This run uses the ASAP7 PDK with modified .lib files. The gates' delay, capacitance and power values were changed, so the results differ from those of the original ASAP7. The other PDK files (.lef, .gds, wire RC) are unchanged.

`config.mk`:
```
export PLATFORM = asap7
export DESIGN_NAME = butterfly_engine
export DESIGN_NICKNAME = d
export VERILOG_FILES = /design/src/rtl/butterfly_engine.sv
export SDC_FILE = /design/constraint.sdc
export NUM_CORES = 1
export LEC_CHECK = 0
export BC_NLDM_LIB_FILES = /design/modified/asap7sc7p5t_AO_RVT_FF_nldm_211120.lib /design/modified/asap7sc7p5t_INVBUF_RVT_FF_nldm_220122.lib /design/modified/asap7sc7p5t_OA_RVT_FF_nldm_211120.lib /design/modified/asap7sc7p5t_SIMPLE_RVT_FF_nldm_211120.lib /design/modified/asap7sc7p5t_SEQ_RVT_FF_nldm_220123.lib
export BUFFER_PORTS_ARGS = -buffer_cell BUFx2_ASAP7_75t_R
export CORE_UTILIZATION = 55
export CORNER = BC
export CTS_CLUSTER_DIAMETER = 5
export DETAILED_ROUTE_END_ITERATION = 7
export PLACE_DENSITY = 0.77
export SLEW_MARGIN = 20
export SYNTH_ARGS = -nofsm -noshare
export SYNTH_HDL_FRONTEND = slang
export SYNTH_SLANG_ARGS = --single-unit
export TNS_END_PERCENT = 20
```
`constraint.sdc`:
```
# times in ps, capacitances in fF
create_clock -name clk -period 390 [get_ports clk]
set_input_delay 19.5 -clock clk [delete_from_list [all_inputs] [get_ports clk]]
set_output_delay 19.5 -clock clk [all_outputs]
set_load 0.5 [all_outputs]
```
`src/rtl/butterfly_engine.sv`:
```
// Radix-2 complex butterfly: y = a + b*w', z = a - b*w', with the four real products
// computed one at a time on a shared external multiplier via a req/ack handshake.
module butterfly_engine #(
  parameter int DW   = 8,
  parameter int FRAC = 6,
  parameter int SAT  = 1
) (
  input  logic            clk,
  input  logic            rst,
  input  logic            start,
  input  logic            abort,
  input  logic            inv,
  input  logic            scale_en,
  input  logic [DW-1:0]   a_re,
  input  logic [DW-1:0]   a_im,
  input  logic [DW-1:0]   b_re,
  input  logic [DW-1:0]   b_im,
  input  logic [DW-1:0]   w_re,
  input  logic [DW-1:0]   w_im,
  output logic            mul_req,
  output logic [DW-1:0]   mul_a,
  output logic [DW-1:0]   mul_b,
  input  logic            mul_ack,
  input  logic [2*DW-1:0] mul_p,
  output logic            busy,
  output logic            done,
  output logic [DW-1:0]   y_re,
  output logic [DW-1:0]   y_im,
  output logic [DW-1:0]   z_re,
  output logic [DW-1:0]   z_im,
  output logic            ovf
);

  // Working width: holds the full product plus rounding and every add with headroom.
  localparam int WW = 2 * DW + 2;
  localparam int unsigned RndSh = (FRAC > 0) ? FRAC - 1 : 0;
  localparam logic [WW-1:0] Rnd = (FRAC > 0) ? (WW'(1) << RndSh) : '0;
  localparam logic [DW-1:0] MinV = {1'b1, {(DW-1){1'b0}}};
  localparam logic [DW-1:0] MaxV = {1'b0, {(DW-1){1'b1}}};

  typedef enum logic [2:0] {StIdle, StMul, StSum, StOut, StDone} state_e;

  state_e          state_q, state_d;
  logic [1:0]      k_q;
  logic            scale_q;
  logic [DW-1:0]   a_re_q, a_im_q, b_re_q, b_im_q, w_re_q, w_im_q;
  logic [DW-1:0]   p_q [4];
  logic [DW:0]     t_re_q, t_im_q;
  logic [DW-1:0]   y_re_q, y_im_q, z_re_q, z_im_q;
  logic            ovf_q;

  logic [DW-1:0]   w_im_lat;
  logic [WW-1:0]   prod_ext;
  logic signed [WW-1:0] prod_sum;
  logic [DW:0]     prod_n;
  logic [WW-1:0]   s_y_re, s_y_im, s_z_re, s_z_im;
  logic [DW:0]     n_y_re, n_y_im, n_z_re, n_z_im;

  function automatic logic [WW-1:0] sext_dw(input logic [DW-1:0] v);
    return {{(WW-DW){v[DW-1]}}, v};
  endfunction

  function automatic logic [WW-1:0] sext_t(input logic [DW:0] v);
    return {{(WW-DW-1){v[DW]}}, v};
  endfunction

  // Returns {overflowed, narrowed value}; saturates or wraps depending on SAT.
  function automatic logic [DW:0] narrow(input logic [WW-1:0] v);
    logic          fits;
    logic [DW-1:0] r;
    fits = (&v[WW-1:DW-1]) | ~(|v[WW-1:DW-1]);
    r    = v[DW-1:0];
    if (!fits && SAT != 0) begin
      r = v[WW-1] ? MinV : MaxV;
    end
    return {~fits, r};
  endfunction

  // Rounded halving: (v + 1) >>> 1.
  function automatic logic [WW-1:0] halve(input logic [WW-1:0] v, input logic en);
    logic signed [WW-1:0] s;
    s = $signed(v + WW'(1));
    return en ? WW'(s >>> 1) : v;
  endfunction

  // Conjugation negates w_im; the most negative value saturates instead of wrapping.
  always_comb begin
    w_im_lat = w_im;
    if (inv) begin
      w_im_lat = (w_im == MinV) ? MaxV : DW'(-w_im);
    end
  end

  always_comb begin
    prod_ext = {{2{mul_p[2*DW-1]}}, mul_p};
    prod_sum = $signed(prod_ext + Rnd);
    prod_n   = narrow(WW'(prod_sum >>> FRAC));
  end

  always_comb begin
    s_y_re = halve(sext_dw(a_re_q) + sext_t(t_re_q), scale_q);
    s_y_im = halve(sext_dw(a_im_q) + sext_t(t_im_q), scale_q);
    s_z_re = halve(sext_dw(a_re_q) - sext_t(t_re_q), scale_q);
    s_z_im = halve(sext_dw(a_im_q) - sext_t(t_im_q), scale_q);
    n_y_re = narrow(s_y_re);
    n_y_im = narrow(s_y_im);
    n_z_re = narrow(s_z_re);
    n_z_im = narrow(s_z_im);
  end

  always_comb begin
    mul_a = '0;
    mul_b = '0;
    if (state_q == StMul) begin
      unique case (k_q)
        2'd0: begin mul_a = w_re_q; mul_b = b_re_q; end
        2'd1: begin mul_a = w_im_q; mul_b = b_im_q; end
        2'd2: begin mul_a = w_im_q; mul_b = b_re_q; end
        2'd3: begin mul_a = w_re_q; mul_b = b_im_q; end
      endcase
    end
  end

  always_comb begin
    state_d = state_q;
    case (state_q)
      StIdle: if (start) state_d = StMul;
      StMul:  if (mul_ack && k_q == 2'd3) state_d = StSum;
      StSum:  state_d = StOut;
      StOut:  state_d = StDone;
      StDone: state_d = StIdle;
      default: state_d = StIdle;
    endcase
    if (abort && state_q != StIdle) begin
      state_d = StIdle;
    end
  end

  always_ff @(posedge clk or posedge rst) begin
    if (rst) begin
      state_q <= StIdle;
      k_q     <= '0;
      scale_q <= 1'b0;
      a_re_q  <= '0;
      a_im_q  <= '0;
      b_re_q  <= '0;
      b_im_q  <= '0;
      w_re_q  <= '0;
      w_im_q  <= '0;
      for (int i = 0; i < 4; i++) begin
        p_q[i] <= '0;
      end
      t_re_q  <= '0;
      t_im_q  <= '0;
      y_re_q  <= '0;
      y_im_q  <= '0;
      z_re_q  <= '0;
      z_im_q  <= '0;
      ovf_q   <= 1'b0;
    end else begin
      state_q <= state_d;
      if (state_q == StIdle && start) begin
        a_re_q  <= a_re;
        a_im_q  <= a_im;
        b_re_q  <= b_re;
        b_im_q  <= b_im;
        w_re_q  <= w_re;
        w_im_q  <= w_im_lat;
        scale_q <= scale_en;
        k_q     <= '0;
        ovf_q   <= 1'b0;
      end
      // Abort freezes all datapath state, so outputs and ovf keep their last values.
      if (!abort) begin
        case (state_q)
          StMul: begin
            if (mul_ack) begin
              p_q[k_q] <= prod_n[DW-1:0];
              ovf_q    <= ovf_q | prod_n[DW];
              k_q      <= k_q + 2'd1;
            end
          end
          StSum: begin
            t_re_q <= {p_q[0][DW-1], p_q[0]} - {p_q[1][DW-1], p_q[1]};
            t_im_q <= {p_q[2][DW-1], p_q[2]} + {p_q[3][DW-1], p_q[3]};
          end
          StOut: begin
            y_re_q <= n_y_re[DW-1:0];
            y_im_q <= n_y_im[DW-1:0];
            z_re_q <= n_z_re[DW-1:0];
            z_im_q <= n_z_im[DW-1:0];
            ovf_q  <= ovf_q | n_y_re[DW] | n_y_im[DW] | n_z_re[DW] | n_z_im[DW];
          end
          default: ;
        endcase
      end
    end
  end

  assign mul_req = (state_q == StMul);
  assign busy    = (state_q != StIdle);
  assign done    = (state_q == StDone);
  assign y_re    = y_re_q;
  assign y_im    = y_im_q;
  assign z_re    = z_re_q;
  assign z_im    = z_im_q;
  assign ovf     = ovf_q;

endmodule

```
`asap7_excerpts/config.mk`:
```
# Excerpt of asap7/config.mk
# The design's config.mk overrides what is set with ?=.
export DONT_USE_CELLS          = *x1p*_ASAP7* *xp*_ASAP7*
export DONT_USE_CELLS          += SDF* ICG*
export IO_PLACER_H             ?= M4
export IO_PLACER_V             ?= M5
export MIN_ROUTING_LAYER       ?= M2
export MIN_CLK_ROUTING_LAYER   ?= M4
export MAX_ROUTING_LAYER       ?= M7
```
`asap7_excerpts/tech.lef`:
```
# Excerpt of asap7/lef/asap7_tech_1x_201209.lef
LAYER M1
  TYPE ROUTING ;
  DIRECTION VERTICAL ;
  PITCH 0.036 ;
  WIDTH 0.018 ;
END M1
LAYER M2
  TYPE ROUTING ;
  DIRECTION HORIZONTAL ;
  WIDTH 0.018 ;
  PITCH 0.045 0.036 ;
END M2
LAYER M3
  TYPE ROUTING ;
  DIRECTION VERTICAL ;
  PITCH 0.036 ;
  WIDTH 0.018 ;
END M3
LAYER M4
  TYPE ROUTING ;
  DIRECTION HORIZONTAL ;
  PITCH 0.048 ;
  WIDTH 0.024 ;
END M4
LAYER M5
  TYPE ROUTING ;
  DIRECTION VERTICAL ;
  PITCH 0.048 ;
  WIDTH 0.024 ;
END M5
LAYER M6
  TYPE ROUTING ;
  DIRECTION HORIZONTAL ;
  PITCH 0.064 ;
  WIDTH 0.032 ;
END M6
LAYER M7
  TYPE ROUTING ;
  DIRECTION VERTICAL ;
  PITCH 0.064 ;
  WIDTH 0.032 ;
  TYPE ROUTING ;
  DIRECTION VERTICAL ;
END M7
# Excerpt of asap7/lef/asap7sc7p5t_28_R_1x_220121a.lef
SITE asap7sc7p5t
  CLASS CORE ;
  SIZE 0.054 BY 0.270 ;
END asap7sc7p5t
```
`asap7_excerpts/setRC.tcl`:
```
# Excerpt of asap7/setRC.tcl
# kohm/um and fF/um, for estimates until the routed wires are extracted.
set_layer_rc -layer M2 -resistance 4.62311E-02 -capacitance 1.84542E-01
set_layer_rc -layer M3 -resistance 3.63251E-02 -capacitance 1.53955E-01
set_layer_rc -layer M4 -resistance 2.03083E-02 -capacitance 1.89434E-01
set_layer_rc -layer M5 -resistance 1.93005E-02 -capacitance 1.71593E-01
set_layer_rc -layer M6 -resistance 1.18619E-02 -capacitance 1.76146E-01
set_layer_rc -layer M7 -resistance 1.25311E-02 -capacitance 1.47030E-01
set_wire_rc -signal -resistance 3.23151E-02 -capacitance 1.73323E-01
set_wire_rc -clock -resistance 5.13971E-02 -capacitance 1.44549E-01
```
`asap7_excerpts/modified/cells.lib`:
```
/* Modified .lib (not the original ASAP7 values) */
/* Excerpt of the modified library that the flow read. It holds, for a selection of cell families,
   the type with the most total area after synthesis (run 1). It also covers part of the worst setup
   path after layout (run 1). Delay tables are given for some arcs of that path, cut to the rows and
   columns near its slews and loads. Of an arc's conditions, only those that set its delay on the
   path are kept. The other tables are samples, cut to their first index points. All files have the
   units and conditions of the first. Other cells, attributes and tables are omitted. */
/* /design/modified/asap7sc7p5t_AO_RVT_FF_nldm_211120.lib (modified) */
library (asap7sc7p5t_AO_RVT_FF_nldm_211120) {
  delay_model : table_lookup;
  capacitive_load_unit (1,ff);
  leakage_power_unit : "1pW";
  time_unit : "1ps";
  voltage_unit : "1V";
  nom_voltage : 0.77;
  lu_table_template (delay_template_7x7_x1) {
    variable_1 : input_net_transition;
    variable_2 : total_output_net_capacitance;
  }
  cell (AO21x1_ASAP7_75t_R) {
    area : 0.08748;
    leakage_power () {
      value : 159.109;
    }
    pin (Y) {
      direction : output;
      function : "(A1 * A2) + (B)";
      timing () {
        related_pin : "B";
        timing_sense : positive_unate;
        timing_type : combinational;
        when : "(!A1 * A2)";
        cell_rise (delay_template_7x7_x1) {
          index_1 ("5, 10");
          index_2 ("0.72, 1.44");
          values ( \
            "10.4464, 12.6025", \
            "11.9501, 14.0778" \
          );
        }
      }
    }
    pin (A1) {
      direction : input;
      capacitance : 0.613808;
      rise_capacitance : 0.613808;
      fall_capacitance : 0.605481;
    }
    pin (A2) {
      direction : input;
      capacitance : 0.627831;
      rise_capacitance : 0.627831;
      fall_capacitance : 0.627661;
    }
    pin (B) {
      direction : input;
      capacitance : 0.628118;
      rise_capacitance : 0.62055;
      fall_capacitance : 0.628118;
    }
  }
}
/* /design/modified/asap7sc7p5t_INVBUF_RVT_FF_nldm_220122.lib (modified) */
library (asap7sc7p5t_INVBUF_RVT_FF_nldm_211120) {
  lu_table_template (delay_template_7x7_x1) {
    variable_1 : input_net_transition;
    variable_2 : total_output_net_capacitance;
  }
  cell (BUFx2_ASAP7_75t_R) {
    area : 0.0729;
    leakage_power () {
      value : 242.67;
    }
    pin (Y) {
      direction : output;
      function : "A";
    }
    pin (A) {
      direction : input;
      capacitance : 0.519338;
      rise_capacitance : 0.519338;
      fall_capacitance : 0.519035;
    }
  }
  cell (BUFx3_ASAP7_75t_R) {
    area : 0.08748;
    pin (Y) {
      direction : output;
      function : "A";
      timing () {
        related_pin : "A";
        timing_sense : positive_unate;
        timing_type : combinational;
        cell_rise (delay_template_7x7_x1) {
          index_1 ("5, 10, 20");
          index_2 ("2.88, 5.76, 11.52");
          values ( \
            "10.4839, 12.7731, 16.9717", \
            "11.6743, 13.9549, 18.1475", \
            "13.8211, 16.1116, 20.2702" \
          );
        }
      }
    }
    pin (A) {
      direction : input;
      capacitance : 0.624162;
      rise_capacitance : 0.624029;
      fall_capacitance : 0.624162;
    }
  }
  cell (INVx1_ASAP7_75t_R) {
    area : 0.04374;
    leakage_power () {
      value : 44.6842;
    }
    pin (Y) {
      direction : output;
      function : "!A";
      timing () {
        related_pin : "A";
        timing_sense : negative_unate;
        timing_type : combinational;
        cell_fall (delay_template_7x7_x1) {
          index_1 ("40, 80");
          index_2 ("0.72, 1.44");
          values ( \
            "10.1926, 14.1882", \
            "12.6506, 18.0122" \
          );
        }
      }
    }
    pin (A) {
      direction : input;
      capacitance : 0.50595;
      rise_capacitance : 0.505922;
      fall_capacitance : 0.50595;
    }
  }
}
/* /design/modified/asap7sc7p5t_OA_RVT_FF_nldm_211120.lib (modified) */
library (asap7sc7p5t_OA_RVT_FF_nldm_211120) {
  lu_table_template (delay_template_7x7_x1) {
    variable_1 : input_net_transition;
    variable_2 : total_output_net_capacitance;
  }
  power_lut_template (power_template_7x7_x1) {
    variable_1 : input_transition_time;
    variable_2 : total_output_net_capacitance;
  }
  cell (OA21x2_ASAP7_75t_R) {
    area : 0.10206;
    leakage_power () {
      value : 188.245;
    }
    pin (Y) {
      direction : output;
      function : "(A1 * B) + (A2 * B)";
      internal_power () {
        related_pin : "B";
        when : "(!A1 * A2)";
        rise_power (power_template_7x7_x1) {
          index_1 ("5, 10, 20");
          index_2 ("1.44, 2.88");
          values ( \
            "0.148137, 0.154992", \
            "0.144112, 0.150512", \
            "0.140867, 0.145447" \
          );
        }
      }
    }
    pin (A1) {
      direction : input;
      capacitance : 0.451401;
      rise_capacitance : 0.445388;
      fall_capacitance : 0.451401;
    }
    pin (A2) {
      direction : input;
      capacitance : 0.473398;
      rise_capacitance : 0.473398;
      fall_capacitance : 0.473347;
    }
    pin (B) {
      direction : input;
      capacitance : 0.464514;
      rise_capacitance : 0.464514;
      fall_capacitance : 0.459354;
    }
  }
  cell (OAI21x1_ASAP7_75t_R) {
    area : 0.11664;
    pin (Y) {
      direction : output;
      function : "(!A1 * !A2) + (!B)";
      timing () {
        related_pin : "B";
        timing_sense : negative_unate;
        timing_type : combinational;
        when : "(!A1 * A2)";
        cell_rise (delay_template_7x7_x1) {
          index_1 ("5, 10");
          index_2 ("1.44, 2.88");
          values ( \
            "4.65709, 6.36135", \
            "5.9451, 7.76325" \
          );
        }
      }
    }
    pin (A1) {
      direction : input;
      capacitance : 0.904623;
      rise_capacitance : 0.904623;
      fall_capacitance : 0.894192;
    }
    pin (A2) {
      direction : input;
      capacitance : 0.787612;
      rise_capacitance : 0.786655;
      fall_capacitance : 0.787612;
    }
    pin (B) {
      direction : input;
      capacitance : 1.00659;
      rise_capacitance : 1.00614;
      fall_capacitance : 1.00659;
    }
  }
}
/* /design/modified/asap7sc7p5t_SIMPLE_RVT_FF_nldm_211120.lib (modified) */
library (asap7sc7p5t_SIMPLE_RVT_FF_nldm_250407) {
  lu_table_template (delay_template_7x7) {
    variable_1 : input_net_transition;
    variable_2 : total_output_net_capacitance;
  }
  power_lut_template (power_template_7x7) {
    variable_1 : input_transition_time;
    variable_2 : total_output_net_capacitance;
  }
  cell (AND2x2_ASAP7_75t_R) {
    area : 0.08748;
    cell_leakage_power : 159.932;
    leakage_power () {
      value : 159.932;
    }
    pin (Y) {
      direction : output;
      function : "(A * B)";
      timing () {
        related_pin : "B";
        timing_sense : positive_unate;
        timing_type : combinational;
        cell_fall (delay_template_7x7) {
          index_1 ("5, 10, 20, 40");
          index_2 ("1.44, 2.88, 5.76");
          values ( \
            "8.49693, 9.86529, 12.1957", \
            "9.49861, 10.8671, 13.1997", \
            "11.4495, 12.8086, 15.1514", \
            "14.3836, 15.8286, 18.2306" \
          );
        }
      }
    }
    pin (A) {
      direction : input;
      capacitance : 0.497664;
      rise_capacitance : 0.497664;
      fall_capacitance : 0.487728;
    }
    pin (B) {
      direction : input;
      capacitance : 0.50777;
      rise_capacitance : 0.507002;
      fall_capacitance : 0.50777;
    }
  }
  cell (FAx1_ASAP7_75t_R) {
    area : 0.20412;
    cell_leakage_power : 405.75;
    leakage_power () {
      value : 405.75;
    }
    pin (CON) {
      direction : output;
      function : "(!A * !B) + (!A * !CI) + (!B * !CI)";
    }
    pin (SN) {
      direction : output;
      function : "(A * B * !CI) + (A * !B * CI) + (!A * B * CI) + (!A * !B * !CI)";
      timing () {
        related_pin : "A";
        timing_sense : positive_unate;
        timing_type : combinational;
        when : "(!B * CI)";
        cell_rise (delay_template_7x7) {
          index_1 ("5, 10, 20");
          index_2 ("1.44, 2.88, 5.76");
          values ( \
            "23.413, 35.2544, 58.8373", \
            "24.1488, 36.0104, 59.6089", \
            "25.3937, 37.352, 60.9898" \
          );
        }
      }
    }
    pin (A) {
      direction : input;
      capacitance : 1.49159;
      rise_capacitance : 1.49159;
      fall_capacitance : 1.49022;
    }
    pin (B) {
      direction : input;
      capacitance : 1.63665;
      rise_capacitance : 1.63426;
      fall_capacitance : 1.63665;
    }
    pin (CI) {
      direction : input;
      capacitance : 1.20544;
      rise_capacitance : 1.2038;
      fall_capacitance : 1.20544;
    }
  }
  cell (NAND2x1_ASAP7_75t_R) {
    area : 0.08748;
    cell_leakage_power : 187.669;
    leakage_power () {
      value : 187.669;
    }
    pin (Y) {
      direction : output;
      function : "(!A) + (!B)";
      internal_power () {
        related_pin : "B";
        rise_power (power_template_7x7) {
          index_1 ("5, 10, 20");
          index_2 ("0.72, 1.44, 2.88");
          values ( \
            "0.297841, 0.325636, 0.351069", \
            "0.271648, 0.295764, 0.323814", \
            "0.262389, 0.276815, 0.29617" \
          );
        }
      }
    }
    pin (A) {
      direction : input;
      capacitance : 0.776866;
      rise_capacitance : 0.776866;
      fall_capacitance : 0.752623;
    }
    pin (B) {
      direction : input;
      capacitance : 0.777996;
      rise_capacitance : 0.776837;
      fall_capacitance : 0.777996;
    }
  }
  cell (NAND2x2_ASAP7_75t_R) {
    area : 0.1458;
    pin (Y) {
      direction : output;
      function : "(!A) + (!B)";
      timing () {
        related_pin : "A";
        timing_sense : negative_unate;
        timing_type : combinational;
        cell_rise (delay_template_7x7) {
          index_1 ("40, 80, 160");
          index_2 ("1.44, 2.88");
          values ( \
            "16.5412, 19.6972", \
            "22.7059, 26.8153", \
            "32.0458, 37.4991" \
          );
        }
      }
    }
    pin (A) {
      direction : input;
      capacitance : 1.51134;
      rise_capacitance : 1.51134;
      fall_capacitance : 1.46606;
    }
    pin (B) {
      direction : input;
      capacitance : 1.59967;
      rise_capacitance : 1.59692;
      fall_capacitance : 1.59967;
    }
  }
  cell (NOR2x1_ASAP7_75t_R) {
    area : 0.08748;
    cell_leakage_power : 84.8649;
    leakage_power () {
      value : 84.8649;
    }
    pin (Y) {
      direction : output;
      function : "(!A * !B)";
      timing () {
        related_pin : "A";
        timing_sense : negative_unate;
        timing_type : combinational;
        cell_rise (delay_template_7x7) {
          index_1 ("5, 10");
          index_2 ("0.72, 1.44");
          values ( \
            "6.93307, 8.86336", \
            "8.1784, 10.1703" \
          );
        }
      }
    }
    pin (A) {
      direction : input;
      capacitance : 0.81708;
      rise_capacitance : 0.789563;
      fall_capacitance : 0.81708;
    }
    pin (B) {
      direction : input;
      capacitance : 0.828143;
      rise_capacitance : 0.828143;
      fall_capacitance : 0.826673;
    }
  }
  cell (OR2x2_ASAP7_75t_R) {
    area : 0.08748;
    cell_leakage_power : 243.502;
    leakage_power () {
      value : 243.502;
    }
    pin (Y) {
      direction : output;
      function : "(A) + (B)";
      timing () {
        related_pin : "A";
        timing_sense : positive_unate;
        timing_type : combinational;
        cell_rise (delay_template_7x7) {
          index_1 ("5, 10");
          index_2 ("1.44, 2.88, 5.76");
          values ( \
            "8.71306, 10.1498, 12.6826", \
            "9.66508, 11.0981, 13.6356" \
          );
        }
      }
    }
    pin (A) {
      direction : input;
      capacitance : 0.562637;
      rise_capacitance : 0.550281;
      fall_capacitance : 0.562637;
    }
    pin (B) {
      direction : input;
      capacitance : 0.560601;
      rise_capacitance : 0.560601;
      fall_capacitance : 0.560042;
    }
  }
  cell (TIEHIx1_ASAP7_75t_R) {
    area : 0.04374;
    cell_leakage_power : 1.16754;
    leakage_power () {
      value : 1.16754;
    }
    pin (H) {
      direction : output;
      function : "1";
    }
  }
  cell (XNOR2x2_ASAP7_75t_R) {
    area : 0.16038;
    cell_leakage_power : 310.274;
    leakage_power () {
      value : 310.274;
    }
    pin (Y) {
      direction : output;
      function : "(A * B) + (!A * !B)";
      timing () {
        related_pin : "A";
        timing_sense : non_unate;
        timing_type : combinational;
        cell_rise (delay_template_7x7) {
          index_1 ("5, 10, 20");
          index_2 ("1.44, 2.88, 5.76");
          values ( \
            "20.3206, 22.5426, 26.532", \
            "21.4529, 23.6802, 27.6656", \
            "23.4346, 25.6591, 29.6548" \
          );
        }
      }
    }
    pin (A) {
      direction : input;
      capacitance : 1.14717;
      rise_capacitance : 1.14038;
      fall_capacitance : 1.14717;
    }
    pin (B) {
      direction : input;
      capacitance : 1.0752;
      rise_capacitance : 1.0752;
      fall_capacitance : 0.97331;
    }
  }
}
/* /design/modified/asap7sc7p5t_SEQ_RVT_FF_nldm_220123.lib (modified) */
library (asap7sc7p5t_SEQ_RVT_FF_nldm_220123) {
  lu_table_template (delay_template_7x7) {
    variable_1 : input_net_transition;
    variable_2 : total_output_net_capacitance;
  }
  power_lut_template (passive_power_template_7x1) {
    variable_1 : input_transition_time;
  }
  cell (DFFASRHQNx1_ASAP7_75t_R) {
    area : 0.37908;
    leakage_power () {
      value : 524.345;
    }
    pin (QN) {
      direction : output;
      function : "IQN";
      timing () {
        related_pin : "CLK";
        timing_sense : non_unate;
        timing_type : rising_edge;
        cell_rise (delay_template_7x7) {
          index_1 ("5, 10");
          index_2 ("0.72, 1.44");
          values ( \
            "38.7911, 42.4996", \
            "40.382, 44.1011" \
          );
        }
      }
    }
    pin (CLK) {
      direction : input;
      capacitance : 0.402522;
      rise_capacitance : 0.402522;
      fall_capacitance : 0.402366;
      internal_power () {
        when : "(!D * !RESETN * !SETN * !QN)";
        rise_power (passive_power_template_7x1) {
          index_1 ("5, 10, 20");
          values ( \
            "0.28767, 0.283508, 0.279476" \
          );
        }
      }
    }
    pin (D) {
      direction : input;
      capacitance : 0.498743;
      rise_capacitance : 0.498743;
      fall_capacitance : 0.496409;
    }
    pin (RESETN) {
      direction : input;
      capacitance : 0.642327;
      rise_capacitance : 0.642327;
      fall_capacitance : 0.640242;
    }
    pin (SETN) {
      direction : input;
      capacitance : 0.931568;
      rise_capacitance : 0.929688;
      fall_capacitance : 0.931568;
    }
    ff (IQN,IQNN) {
      clear : "!SETN";
      clocked_on : "CLK";
      next_state : "!D";
      preset : "!RESETN";
    }
  }
}
```
Results with the modified .lib:
Yosys cells after proc, flatten, opt, wreduce, memory -nomap -nowiden
Index checks and enable logic that the tools add are counted.
{"block": "classes", "magnitude_cmp": 2, "add_sub_neg": 13, "n_mux": 35, "reduce_logical": 25, "n_bitwise": 22, "eq_ne": 10}
{"op": "8-bit two-way mux", "count": 15}
{"op": "18-bit two-way mux", "count": 4}
{"op": "10-bit by 2-bit adder with 11-bit output, second input constant", "count": 4}
{"op": "11-bit AND reduction", "count": 4}
{"op": "11-bit OR reduction", "count": 4}
{"op": "32-bit bitwise mux", "count": 1}
{"op": "8-bit one-hot mux with 2 select lines", "count": 2}
{"op": "8-bit by 9-bit adder with 10-bit output", "count": 2}
{"op": "8-bit by 9-bit subtractor with 10-bit output", "count": 2}
{"op": "16-bit by 7-bit adder with 17-bit output, second input constant", "count": 1}
{"op": "8-bit demux with 2-bit select", "count": 1}
{"op": "3-bit one-hot mux with 4 select lines", "count": 1}
{"op": "1-bit inverter", "count": 11}
{"op": "1-bit bitwise OR", "count": 10}
{"op": "8-bit by 8-bit adder with 9-bit output", "count": 1}
{"op": "3-bit two-way mux", "count": 3}
{"op": "8-bit by 8-bit subtractor with 9-bit output", "count": 1}
{"op": "8-bit equality test, second input constant", "count": 1}
{"op": "2-bit two-way mux", "count": 4}
{"op": "8-bit negation", "count": 1}
{"op": "2-bit OR reduction", "count": 4}
{"op": "3-bit by 2-bit equality test with 1-bit output, second input constant", "count": 2}
{"op": "2-bit AND reduction", "count": 3}
{"op": "5-bit AND reduction", "count": 1}
{"op": "18 further kinds", "count": 24}
{"block": "word_totals", "reg_bits": 137, "input_bits": 71, "word_cells": 127, "out_inout_bits": 52}

Longest topological paths before layout
Gate-level depths: netlist (run 1).
{"block": "logic_depth", "word_depth": 13, "ltp_mapped": 19, "mapped_depth_nobuf": 19}

Least setup slack after synthesis (run 1)
OpenSTA, ideal clock, no wires.
{"block": "synth_path", "path_type": "reg2reg", "startpoint": "register t_im_q[1]", "endpoint": "register ovf_q (netlist: ovf)", "setup_slack_ps": 36.3, "arrival_ps": 338.2, "required_time_ps": 374.5, "synth_period_minus_slack_ps": 353.7, "path_stages_with_launch": 19, "path_buffers": 1, "setup_ps": 15.5, "path_cell_list": "DFFASRHQNx1 > INVx2 > AO22x1 > AND3x1 > AO21x1 > FAx1 > MAJx2 > MAJx2 > MAJx2 > AO21x1 > OAI21x1 > FAx1 > INVx1 > AND2x2 > AO32x1 > AO221x1 > BUFx6f > AND4x1 > OAI21x1"}
{"block": "synth_via", "elab_chain_len": 12, "word_cells_on_any_way": 21, "classes_between": "add/sub: 4; mux: 4; bitwise: 9; reduce/logical: 4"}
{"item": "start: declaration", "line": "48", "source": "logic [DW:0] t_re_q, t_im_q;"}
{"item": "start signal: assignment", "line": "185", "source": "t_im_q <= {p_q[2][DW-1], p_q[2]} + {p_q[3][DW-1], p_q[3]};"}
{"item": "8-bit by 9-bit adder with 10-bit output", "line": "102", "source": "s_y_im = halve(sext_dw(a_im_q) + sext_t(t_im_q), scale_q);"}
{"item": "10-bit by 2-bit adder with 11-bit output", "line": "82", "source": "s = $signed(v + WW'(1));"}
{"item": "18-bit two-way mux", "line": "83", "source": "return en ? WW'(s >>> 1) : v;"}
{"item": "11-bit OR reduction", "line": "71", "source": "fits = (&v[WW-1:DW-1]) | ~(|v[WW-1:DW-1]);"}
{"item": "1-bit inverter", "line": "71"}
{"item": "1-bit bitwise OR", "line": "71"}
{"item": "1-bit inverter", "line": "76", "source": "return {~fits, r};"}
{"item": "1-bit bitwise OR (2 in series)", "line": "192", "source": "ovf_q <= ovf_q | n_y_re[DW] | n_y_im[DW] | n_z_re[DW] | n_z_im[DW];"}
{"item": "1-bit bitwise OR (*)", "line": "192"}
{"item": "1-bit one-hot mux with 2 select lines (*)", "line": "175", "source": "case (state_q)"}
{"item": "1-bit two-way mux (*)", "line": "174", "source": "if (!abort) begin"}
{"item": "end signal: assignment", "line": "179", "source": "ovf_q <= ovf_q | prod_n[DW];"}
{"item": "end signal: assignment", "line": "192"}
{"item": "end: declaration", "line": "50", "source": "logic ovf_q;"}
Mark *: on every way between the ends. The rest lies on a longest branch, timed or not.
A chain may end at the register's enable or synchronous reset.

Final worst setup path (run 1)
{"block": "layout_path", "startpoint": "register a_im_q[1]", "endpoint": "register z_im_q[3] (netlist: z_im[3])"}
{"block": "layout_via", "elab_chain_len": 7, "word_cells_on_any_way": 9, "classes_between": "add/sub: 2; mux: 3; bitwise: 2; reduce/logical: 2"}
{"item": "start: declaration", "line": "46", "source": "logic [DW-1:0] a_re_q, a_im_q, b_re_q, b_im_q, w_re_q, w_im_q;"}
{"item": "start signal: assignment", "line": "164", "source": "a_im_q <= a_im;"}
{"item": "8-bit by 9-bit subtractor with 10-bit output (*)", "line": "104", "source": "s_z_im = halve(sext_dw(a_im_q) - sext_t(t_im_q), scale_q);"}
{"item": "10-bit by 2-bit adder with 11-bit output", "line": "82"}
{"item": "18-bit two-way mux (*)", "line": "83"}
{"item": "11-bit OR reduction", "line": "71"}
{"item": "1-bit inverter", "line": "71"}
{"item": "1-bit bitwise OR", "line": "71"}
{"item": "8-bit two-way mux (*)", "line": "73", "source": "if (!fits && SAT != 0) begin"}
{"item": "end signal: assignment", "line": "191", "source": "z_im_q <= n_z_im[DW-1:0];"}
{"item": "end: declaration", "line": "49", "source": "logic [DW-1:0] y_re_q, y_im_q, z_re_q, z_im_q;"}
Marked as above.

The excerpt's cells in the synthesized netlist (run 1)
{"lib_cell": "DFFASRHQNx1", "count": 137, "area_um2": 51.934}
{"lib_cell": "OA21x2", "count": 96, "area_um2": 9.798}
{"lib_cell": "NAND2x1", "count": 101, "area_um2": 8.835}
{"lib_cell": "XNOR2x2", "count": 45, "area_um2": 7.217}
{"lib_cell": "AO21x1", "count": 73, "area_um2": 6.386}
{"lib_cell": "INVx1", "count": 137, "area_um2": 5.992}
{"lib_cell": "FAx1", "count": 21, "area_um2": 4.287}
{"lib_cell": "BUFx2", "count": 58, "area_um2": 4.228}
{"lib_cell": "OR2x2", "count": 43, "area_um2": 3.762}
{"lib_cell": "NOR2x1", "count": 39, "area_um2": 3.412}
{"lib_cell": "AND2x2", "count": 34, "area_um2": 2.974}
{"lib_cell": "OAI21x1", "count": 13, "area_um2": 1.516}
{"lib_cell": "NAND2x2", "count": 8, "area_um2": 1.166}
{"lib_cell": "BUFx3", "count": 3, "area_um2": 0.262}
{"lib_cell": "TIEHIx1", "count": 1, "area_um2": 0.044}
{"lib_cell": "other types (29)", "count": 264, "area_um2": 33.534}
{"lib_cell": "all cells", "count": 1073, "area_um2": 145.348}

Slew, load and delay along the final worst setup path (run 1)
With extracted wires. A load is pins plus wire; the timer also models wire resistance, so a delay can differ from the table's value at that load.
{"block": "layout_launch", "path_type": "reg2reg", "launch_clk_at_ps": 45.7}
{"lib_cell": "DFFASRHQNx1", "arc": "CLK->QN", "edges": "rise->rise", "wire_delay_in_ps": 0.0, "input_transition_ps": 8.8, "output_load_fF": 1.22, "arc_delay_ps": 42.5}
{"lib_cell": "BUFx3", "arc": "A->Y", "edges": "rise->rise", "wire_delay_in_ps": 0.1, "input_transition_ps": 17.6, "output_load_fF": 6.62, "arc_delay_ps": 15.8}
{"lib_cell": "AO22x1", "arc": "B2->Y", "edges": "rise->rise", "wire_delay_in_ps": 0.5, "input_transition_ps": 13.8, "output_load_fF": 2.48, "arc_delay_ps": 23.3}
{"lib_cell": "AND3x1", "arc": "B->Y", "edges": "rise->rise", "wire_delay_in_ps": 0.2, "input_transition_ps": 19.6, "output_load_fF": 0.70, "arc_delay_ps": 11.8}
{"lib_cell": "AO21x1", "arc": "B->Y", "edges": "rise->rise", "wire_delay_in_ps": 0.1, "input_transition_ps": 5.7, "output_load_fF": 1.37, "arc_delay_ps": 12.5}
{"lib_cell": "FAx1", "arc": "CI->CON", "edges": "rise->fall", "wire_delay_in_ps": 0.1, "input_transition_ps": 11.8, "output_load_fF": 2.12, "arc_delay_ps": 12.8}
{"lib_cell": "MAJx2", "arc": "C->Y", "edges": "fall->fall", "wire_delay_in_ps": 0.2, "input_transition_ps": 21.4, "output_load_fF": 0.82, "arc_delay_ps": 15.3}
{"lib_cell": "MAJx2", "arc": "C->Y", "edges": "fall->fall", "wire_delay_in_ps": 0.1, "input_transition_ps": 5.5, "output_load_fF": 3.07, "arc_delay_ps": 15.2}
{"lib_cell": "MAJx2", "arc": "C->Y", "edges": "fall->fall", "wire_delay_in_ps": 0.2, "input_transition_ps": 9.7, "output_load_fF": 0.67, "arc_delay_ps": 13.2}
{"lib_cell": "AO21x1", "arc": "B->Y", "edges": "fall->fall", "wire_delay_in_ps": 0.0, "input_transition_ps": 5.1, "output_load_fF": 1.10, "arc_delay_ps": 16.3}
{"lib_cell": "OAI21x1", "arc": "B->Y", "edges": "fall->rise", "wire_delay_in_ps": 0.1, "input_transition_ps": 9.9, "output_load_fF": 1.55, "arc_delay_ps": 6.0}
{"lib_cell": "FAx1", "arc": "A->SN", "edges": "rise->rise", "wire_delay_in_ps": 0.1, "input_transition_ps": 17.0, "output_load_fF": 3.30, "arc_delay_ps": 40.2}
{"lib_cell": "INVx1", "arc": "A->Y", "edges": "rise->fall", "wire_delay_in_ps": 0.1, "input_transition_ps": 48.4, "output_load_fF": 0.77, "arc_delay_ps": 11.0}
{"lib_cell": "AND2x2", "arc": "B->Y", "edges": "fall->fall", "wire_delay_in_ps": 0.1, "input_transition_ps": 14.2, "output_load_fF": 0.62, "arc_delay_ps": 9.5}
{"lib_cell": "AO32x1", "arc": "B2->Y", "edges": "fall->fall", "wire_delay_in_ps": 0.1, "input_transition_ps": 3.7, "output_load_fF": 0.65, "arc_delay_ps": 20.5}
{"lib_cell": "AO221x1", "arc": "C->Y", "edges": "fall->fall", "wire_delay_in_ps": 0.1, "input_transition_ps": 8.4, "output_load_fF": 12.47, "arc_delay_ps": 50.4}
{"lib_cell": "NAND2x2", "arc": "A->Y", "edges": "fall->rise", "wire_delay_in_ps": 3.9, "input_transition_ps": 72.2, "output_load_fF": 1.27, "arc_delay_ps": 21.0}
{"lib_cell": "AOI22x1", "arc": "B2->Y", "edges": "rise->fall", "wire_delay_in_ps": 0.1, "input_transition_ps": 21.2, "output_load_fF": 0.64, "arc_delay_ps": 11.3}
{"block": "layout_capture", "arrival_ps": 400.5, "required_time_ps": 426.6, "setup_slack_ps": 26.1}

Results with the modified .lib:
==> results.yml, run 1 <==
floorplan:
  num_io_pins: 123
  die-area_sq_um: 333
  num_rows: 59
  die_h_microns: 18.3
  fp.dieW_microns: 18.3
  initial_core_util_pct: 56.3
  coreArea_sq_um: 258
placed_design:
  place_congestion: 0.566
  place_inst: 1390
  numPortBuffers: 117
  dpl.hpwl_microns: 1940
synth:
  synth_area_leaders: "DFFASRHQNx1 (36%), OA21x2 (6.7%), NAND2x1 (6.1%), XNOR2x2 (5.0%), AO21x1 (4.4%)"
  synth_top_area_share_pct: 35.7
  synth_cell_types: 44
  syn_inst: 1073
  synth_seq_cells: 137
  ys_async_sr_fraction_pct: 100
  synth_top_area_cell: "DFFASRHQNx1"
  synth_common_cells: "DFFASRHQNx1 (137), INVx1 (137), NAND2x1 (101)"
  yosys_warnings: 1
  ys.flop_type: "DFFASRHQNx1"
  avgSynthCellArea_sq_um: 0.135
  seq_area_frac_synth_pct: 35.7
  syn_area_sq_um: 145
route:
  routed_via_density: 6.73
  wl_m3_microns: 1350
  via_count: 10398
  ant_nets: 0
  drt_pass1_iterations: 4
  drtIter0Drc: 205
  wl_microns: 2710
  wl_m4_microns: 232
  m2_length_microns: 1040
  drc: 0
  wl_per_cell_microns: 1.75
worst_setup_path:
  critPathLaunchType: "flop"
  critPathRequiredTime_ps: 427
  endpoint_kind: "flop"
  crit_fanout: 8
  r2r_start: "a_im_q[1]$_DFFE_PP0P_"
  r2r_setup_slack_ps: 26
  r2r-end: "z_im[3]$_DFFE_PP0P_"
  crit_type: "reg -> reg"
  r2r_cells: 17
  cp.arrival_ps: 400
final_layout:
  final-instance-count-excl-fill: 1546
  syn_to_final_growth_pct: 20.0
  fillers: 1370
  diodes: 0
  fin_nets: 1507
  drive_gt1_share_pct: 43.0
power_and_ir_drop:
  power_leakage_nw: 239
  powerDensity_nw_per_um2: 21100
  worst_ir_drop_vdd_mv: 9.28
global_route:
  grt_busiest_layer: "M2"
  overflow: 0
  grtUsagem2_pct: 23.8
  track_usage_pct: 9.92
  grt_max_degree: 87
  m3_usage_pct: 19.7
  grt_pass1_vias: 9597
  use_m4_pct: 2.57
  grt_pass1_wl_microns: 4480
timing:
  worst-slew-pin-transition_ps: 219
  rsz0062_at_grt: "false"
  max_slew_margin_pct: 31.6
  fmax_ghz: 2.75
  fin_skew_ps: 3.19
  fin_crit_ps: 364
  setup_viol: 0
  post-route-period-util_pct: 93.3
  tns_ps: 0
  report.final.hold_viol_count: 0
  drv_slew: 0
cts:
  clock-sinks: 137
  numCtsBuffers: 17
  clkLatencyLatePin_ps: 46
  cts_buffer_depth: 2
  cts_resized: 0
  cts_tree: "done"
  cts-root-buf: "BUFx4"
  h-tree-depth: 4
  clkSlewWorstSetupHoldPaths_ps: 9
worst_hold_path:
  hp-class: "in -> reg"
  hold_end: "state_q[1]$_DFFE_PP0P_"
  whs_path_depth: 5
  min-delay-start: "mul_ack"
status:
  status: "finished clean"
flow_run:
  maxCapViolations: 0
==> area by class of cell <==
cell class	count	area [sq um]	area share, %
Inverter	141	6.25	3.59
Sequential cell	137	51.9	29.8
Clock buffer	17	3.37	1.93
Tie cell	137	5.99	3.44
Clock inverter	15	2.87	1.65
Timing Repair Buffer	256	19.0	10.9
Tap cell	118	3.44	1.97
Multi-Input combinational cell	725	81.5	46.8
==> stage by stage <==
| stage | power, W | hold WS [ps] | cell area [sq um] | utilization (%) | worst slack [ps] |
|---|---|---|---|---|---|
| after global routing | 0.00383 | 0.289 | 174 | 67.6 | 12.5 |
| after global placement | 0.00318 | 30.1 | 159 | 61.6 | 18.8 |
| after floorplan | 0.00301 | 21.2 | 151 | - | 36.3 |
| final | 0.00368 | 2.35 | 174 | 67.6 | 26.1 |
| after CTS | 0.00368 | 0.542 | 174 | 67.4 | 13.0 |
| after detailed placement | 0.00321 | 30.1 | 159 | 61.6 | 16.5 |
==> cells by family (layout without fill, tap and decap cells) <==
family	Yosys count	after routing	share of synthesized area [%]
buffers and inverters	210	429	8.14
other	1	137	0.0301
flip-flops	137	137	35.7
adder cells (fa/ha/maj)	48	48	5.39
AO/OA/AOI/OAI	295	295	22.7
XOR/XNOR	77	77	8.53
AND/OR/NAND/NOR	305	305	19.5
==> how the worst max path moves through the flow <==
| stage | from | to | cells after the start |
|---|---|---|---|
| final | a_im_q[1]$_DFFE_PP0P_ | z_im[3]$_DFFE_PP0P_ | 17 |
| after global routing | a_im_q[1]$_DFFE_PP0P_ | z_im[3]$_DFFE_PP0P_ | 17 |
| after CTS | a_im_q[1]$_DFFE_PP0P_ | z_im[3]$_DFFE_PP0P_ | 17 |
| after detailed placement | a_im_q[1]$_DFFE_PP0P_ | z_im[4]$_DFFE_PP0P_ | 17 |
| after global placement | a_im_q[1]$_DFFE_PP0P_ | z_im[3]$_DFFE_PP0P_ | 17 |
| after floorplan | t_im_q[1]$_DFFE_PP0P_ | ovf$_DFF_PP0_ | 18 |
==> per-layer routing <==
layer / part of all wire (%) / vias up
M7: 0 / -
M6: 0 / 0
M5: 3.1 / 0
M4: 8.6 / 88
M3: 50 / 547
M2: 38 / 5695
M1: - / 4068
==> cells in the final DEF (no fill, tap or decap), types with 39 or more instances in the layout <==
master | Yosys | layout
AO21x1 | 73 | 73
XNOR2x2 | 45 | 45
DFFASRHQNx1 | 137 | 137
INVx1 | 137 | 136
BUFx2 | 58 | 239
OR2x2 | 43 | 43
TIEHIx1 | 1 | 137
NAND2x1 | 101 | 101
NOR2x1 | 39 | 39
OA21x2 | 96 | 96
==> sequential cells by signal, summed over array words and instances (netlist names) <==
name     flops
a_re_q       8
t_im_q       9
y_im         8
t_re_q       9
k_q          2
w_im_q       8
ovf          1
state_q      3
scale_q      1
b_re_q       8
z_re         8
a_im_q       8
b_im_q       8
z_im         8
w_re_q       8
y_re         8
p_q         32
==> worst max-delay path: stages (launching register included) <==
cell,delay [ps]
DFFASRHQNx1,43
BUFx3,16
AO22x1,23
AND3x1,12
AO21x1,13
FAx1,13
MAJx2,15
MAJx2,15
MAJx2,13
AO21x1,16
OAI21x1,6
FAx1,40
INVx1,11
AND2x2,10
AO32x1,21
AO221x1,50
NAND2x2,21
AOI22x1,11
==> power breakdown <==
part | switching (W) | total [W] | internal (W)
registers | 0.000173 | 0.000867 | 0.000694
logic | 0.00109 | 0.00240 | 0.00131
clock network | 0.000220 | 0.000421 | 0.000200
==> timing repair <==
| action | in CTS | in global routing |
|---|---|---|
| endpoints found under the hold margin | 52 | 4 |
| hold buffers | 118 | 4 |
| setup buffers | 0 | 2 |
| endpoints found under the setup margin | 0 | 6 |
(Power assumes the default switching activity.)
==> inputs of run 2 (changes only) <==
Settings changed: ABC_AREA set to 1.
Results with the modified .lib:
==> results.yml, run 2 <==
worst_setup_path:
  endpoint_kind: "flop"
  path_cells: "INVx1 -> AND2x2 -> OAI21x1 -> INVx2 -> NOR2x2 -> FAx1 -> MAJx2 -> AO21x1 -> NAND2x1 -> AO21x1 -> FAx1 -> INVx1 -> NAND3x1 -> AND2x2 -> NAND2x1 -> AND2x2 -> INVx2 -> OAI21x1 -> AND2x2"
  critPathLaunchType: "flop"
  cp.arrival_ps: 358
  critPathSlowestCell: "DFFASRHQNx1"
  critPathRequiredTime_ps: 422
  crit_fanout: 6
  cpPeakStageDelay_ps: 64
  crit_path_frequent_cell: "AND2x2"
  crit_type: "reg -> reg"
cts:
  cts_tree: "done"
  clkSlewWorstSetupHoldPaths_ps: 10
  numCtsBuffers: 17
  clkLatencyLatePin_ps: 48
  cts_resized: 0
  cts-root-buf: "BUFx4"
  clock-sinks: 137
  cts_buffer_depth: 2
  h-tree-depth: 4
  cts_setup_buffers: 0
route:
  drtIter0Drc: 260
  wl_per_cell_microns: 1.70
  drt_pass1_iterations: 4
  wl_microns: 2780
  via_count: 10657
  ant_nets: 0
  drc: 0
  routed_via_density: 6.52
synth:
  seq_area_frac_synth_pct: 35.5
  syn_area_sq_um: 146
  synth_cell_types: 36
  avgSynthCellArea_sq_um: 0.126
  ys.flop_type: "DFFASRHQNx1"
  ys_async_sr_fraction_pct: 100
  yosys_warnings: 1
  synth_common_cells: "AO21x1 (162), INVx1 (162), DFFASRHQNx1 (137)"
  synth_area_leaders: "DFFASRHQNx1 (36%), AO21x1 (9.7%), NOR2x1 (6.0%), AND2x2 (5.4%), OAI21x1 (5.1%)"
  syn_inst: 1157
  synth_top_area_cell: "DFFASRHQNx1"
  synth_top_area_share_pct: 35.5
  synth_seq_cells: 137
floorplan:
  fp.dieW_microns: 18.3
  coreArea_sq_um: 263
  die-area_sq_um: 335
  num_rows: 60
  initial_core_util_pct: 55.5
  num_io_pins: 123
  die_h_microns: 18.3
placed_design:
  dpl.hpwl_microns: 2050
  numPortBuffers: 117
  place_inst: 1486
  place_congestion: 0.556
timing:
  drv_slew: 0
  worst-slew-pin-transition_ps: 176
  fin_crit_ps: 326
  max_slew_margin_pct: 45.0
  tns_ps: 0
  setup_viol: 0
  fin_skew_ps: 3.84
  report.final.hold_viol_count: 0
  rsz0062_at_grt: "false"
  post-route-period-util_pct: 83.7
  fmax_ghz: 3.06
power_and_ir_drop:
  worst_ir_drop_vdd_mv: 12.8
  power_switching_share_pct: 43.3
  power_leakage_nw: 212
  p_int_w: 0.00275
  switchingPower_w: 0.00210
  seq_power_share_pct: 20.0
  powerDensity_nw_per_um2: 27400
  pwr-share-clk_pct: 9.0
  combPwrFrac_pct: 71.1
final_layout:
  largest_reg_flops: 32
  diodes: 0
  fillers: 1352
  syn_to_final_growth_pct: 21.0
  layout_common_cells: "BUFx2 (234), AO21x1 (162), INVx1 (161)"
  drive_gt1_share_pct: 34.1
  reg.largest.list: "p_q: 32 flops, t_im_q: 9 flops, t_re_q: 9 flops"
  final_common_cell: "BUFx2"
  final-instance-count-excl-fill: 1635
  top_register: "p_q"
  fin_nets: 1594
status:
  status: "finished clean"
global_route:
  track_usage_pct: 10.3
  overflow: 0
  grt_pass1_wl_microns: 4680
  grt_pass1_vias: 10115
  grt_max_degree: 65
flow_run:
  maxCapViolations: 0
worst_hold_path:
  hp-class: "in -> reg"
==> run 2: cell type report <==
type                    count  area (sq um)  area share (%)
flip-flops and latches    137          51.9            29.4
well taps                 120          3.50            1.98
inverters                 183          8.41            4.76
repair buffers            240          17.6            9.97
clock buffers              17          3.37            1.90
multi-input cells         786          82.1            46.4
clock inverters            15          3.91            2.21
tie cells                 137          5.99            3.39
==> run 2: path summary, 6_finish.rpt <==
kind                       cells after the start                  start  slack, ps                    end
hold / removal                                 4                a_im[0]          2  a_im_q[0]$_DFFE_PP0P_
min in group asynchronous                      3                    rst          2  b_re_q[2]$_DFFE_PP0P_
setup reg to reg                              19  a_im_q[1]$_DFFE_PP0P_         64    z_im[3]$_DFFE_PP0P_
max in group asynchronous                      4                    rst        284    z_re[6]$_DFFE_PP0P_
hold reg to reg                                1    z_im[7]$_DFFE_PP0P_         36    z_im[7]$_DFFE_PP0P_
setup / recovery                              19  a_im_q[1]$_DFFE_PP0P_         64    z_im[3]$_DFFE_PP0P_
==> run 2: repair_timing <==
item                       4_1_cts  5_1_grt
hold buffers                   110        7
setup endpoints to repair        0        0
hold endpoints to repair        55        7
==> run 2: critical path: cells and delay by family, from the launching register on <==
family	cells	cell delay, ps
AND/OR/NAND/NOR	8	74
flip-flops	1	64
adder cells (fa/ha/maj)	3	63
buffers and inverters	4	58
AO/OA/AOI/OAI	4	49
==> run 2: layer usage <==
layer  routed length, microns  GRT usage [%]
M7                          0              0
M6                          0              0
M5                         75           2.41
M4                        257           2.59
M3                       1440           21.5
M2                       1010           24.0
==> run 2: kinds of logic after synthesis <==
family,share of synthesized area (%)
flip-flops,35.5
AND/OR/NAND/NOR,24.4
adder cells (fa/ha/maj),3.83
XOR/XNOR,5.89
buffers and inverters,8.27
AO/OA/AOI/OAI,22.0
other,0.0299
==> run 2: metrics by stage <==
step                hold WS, ps  setup slack, ps  util, %  power [W]  cell area, sq um
floorplan                  21.5             89.1        -    0.00405               152
global placement           31.1             72.5     61.2    0.00434               161
detailed placement         31.5             67.3     61.2    0.00438               161
CTS                       0.191             65.4     67.0    0.00486               176
global route              0.128             49.5     67.2    0.00506               177
finish                     1.75             63.5     67.2    0.00485               177
==> run 2: power groups by stage <==
stage | registers (W) | logic, W | clock network [W]
floorplan | 0.000954 | 0.00309 | 0
global placement | 0.000970 | 0.00337 | 0
detailed placement | 0.000976 | 0.00341 | 0
CTS | 0.000969 | 0.00345 | 0.000437
global route | 0.000985 | 0.00362 | 0.000455
finish | 0.000968 | 0.00345 | 0.000434
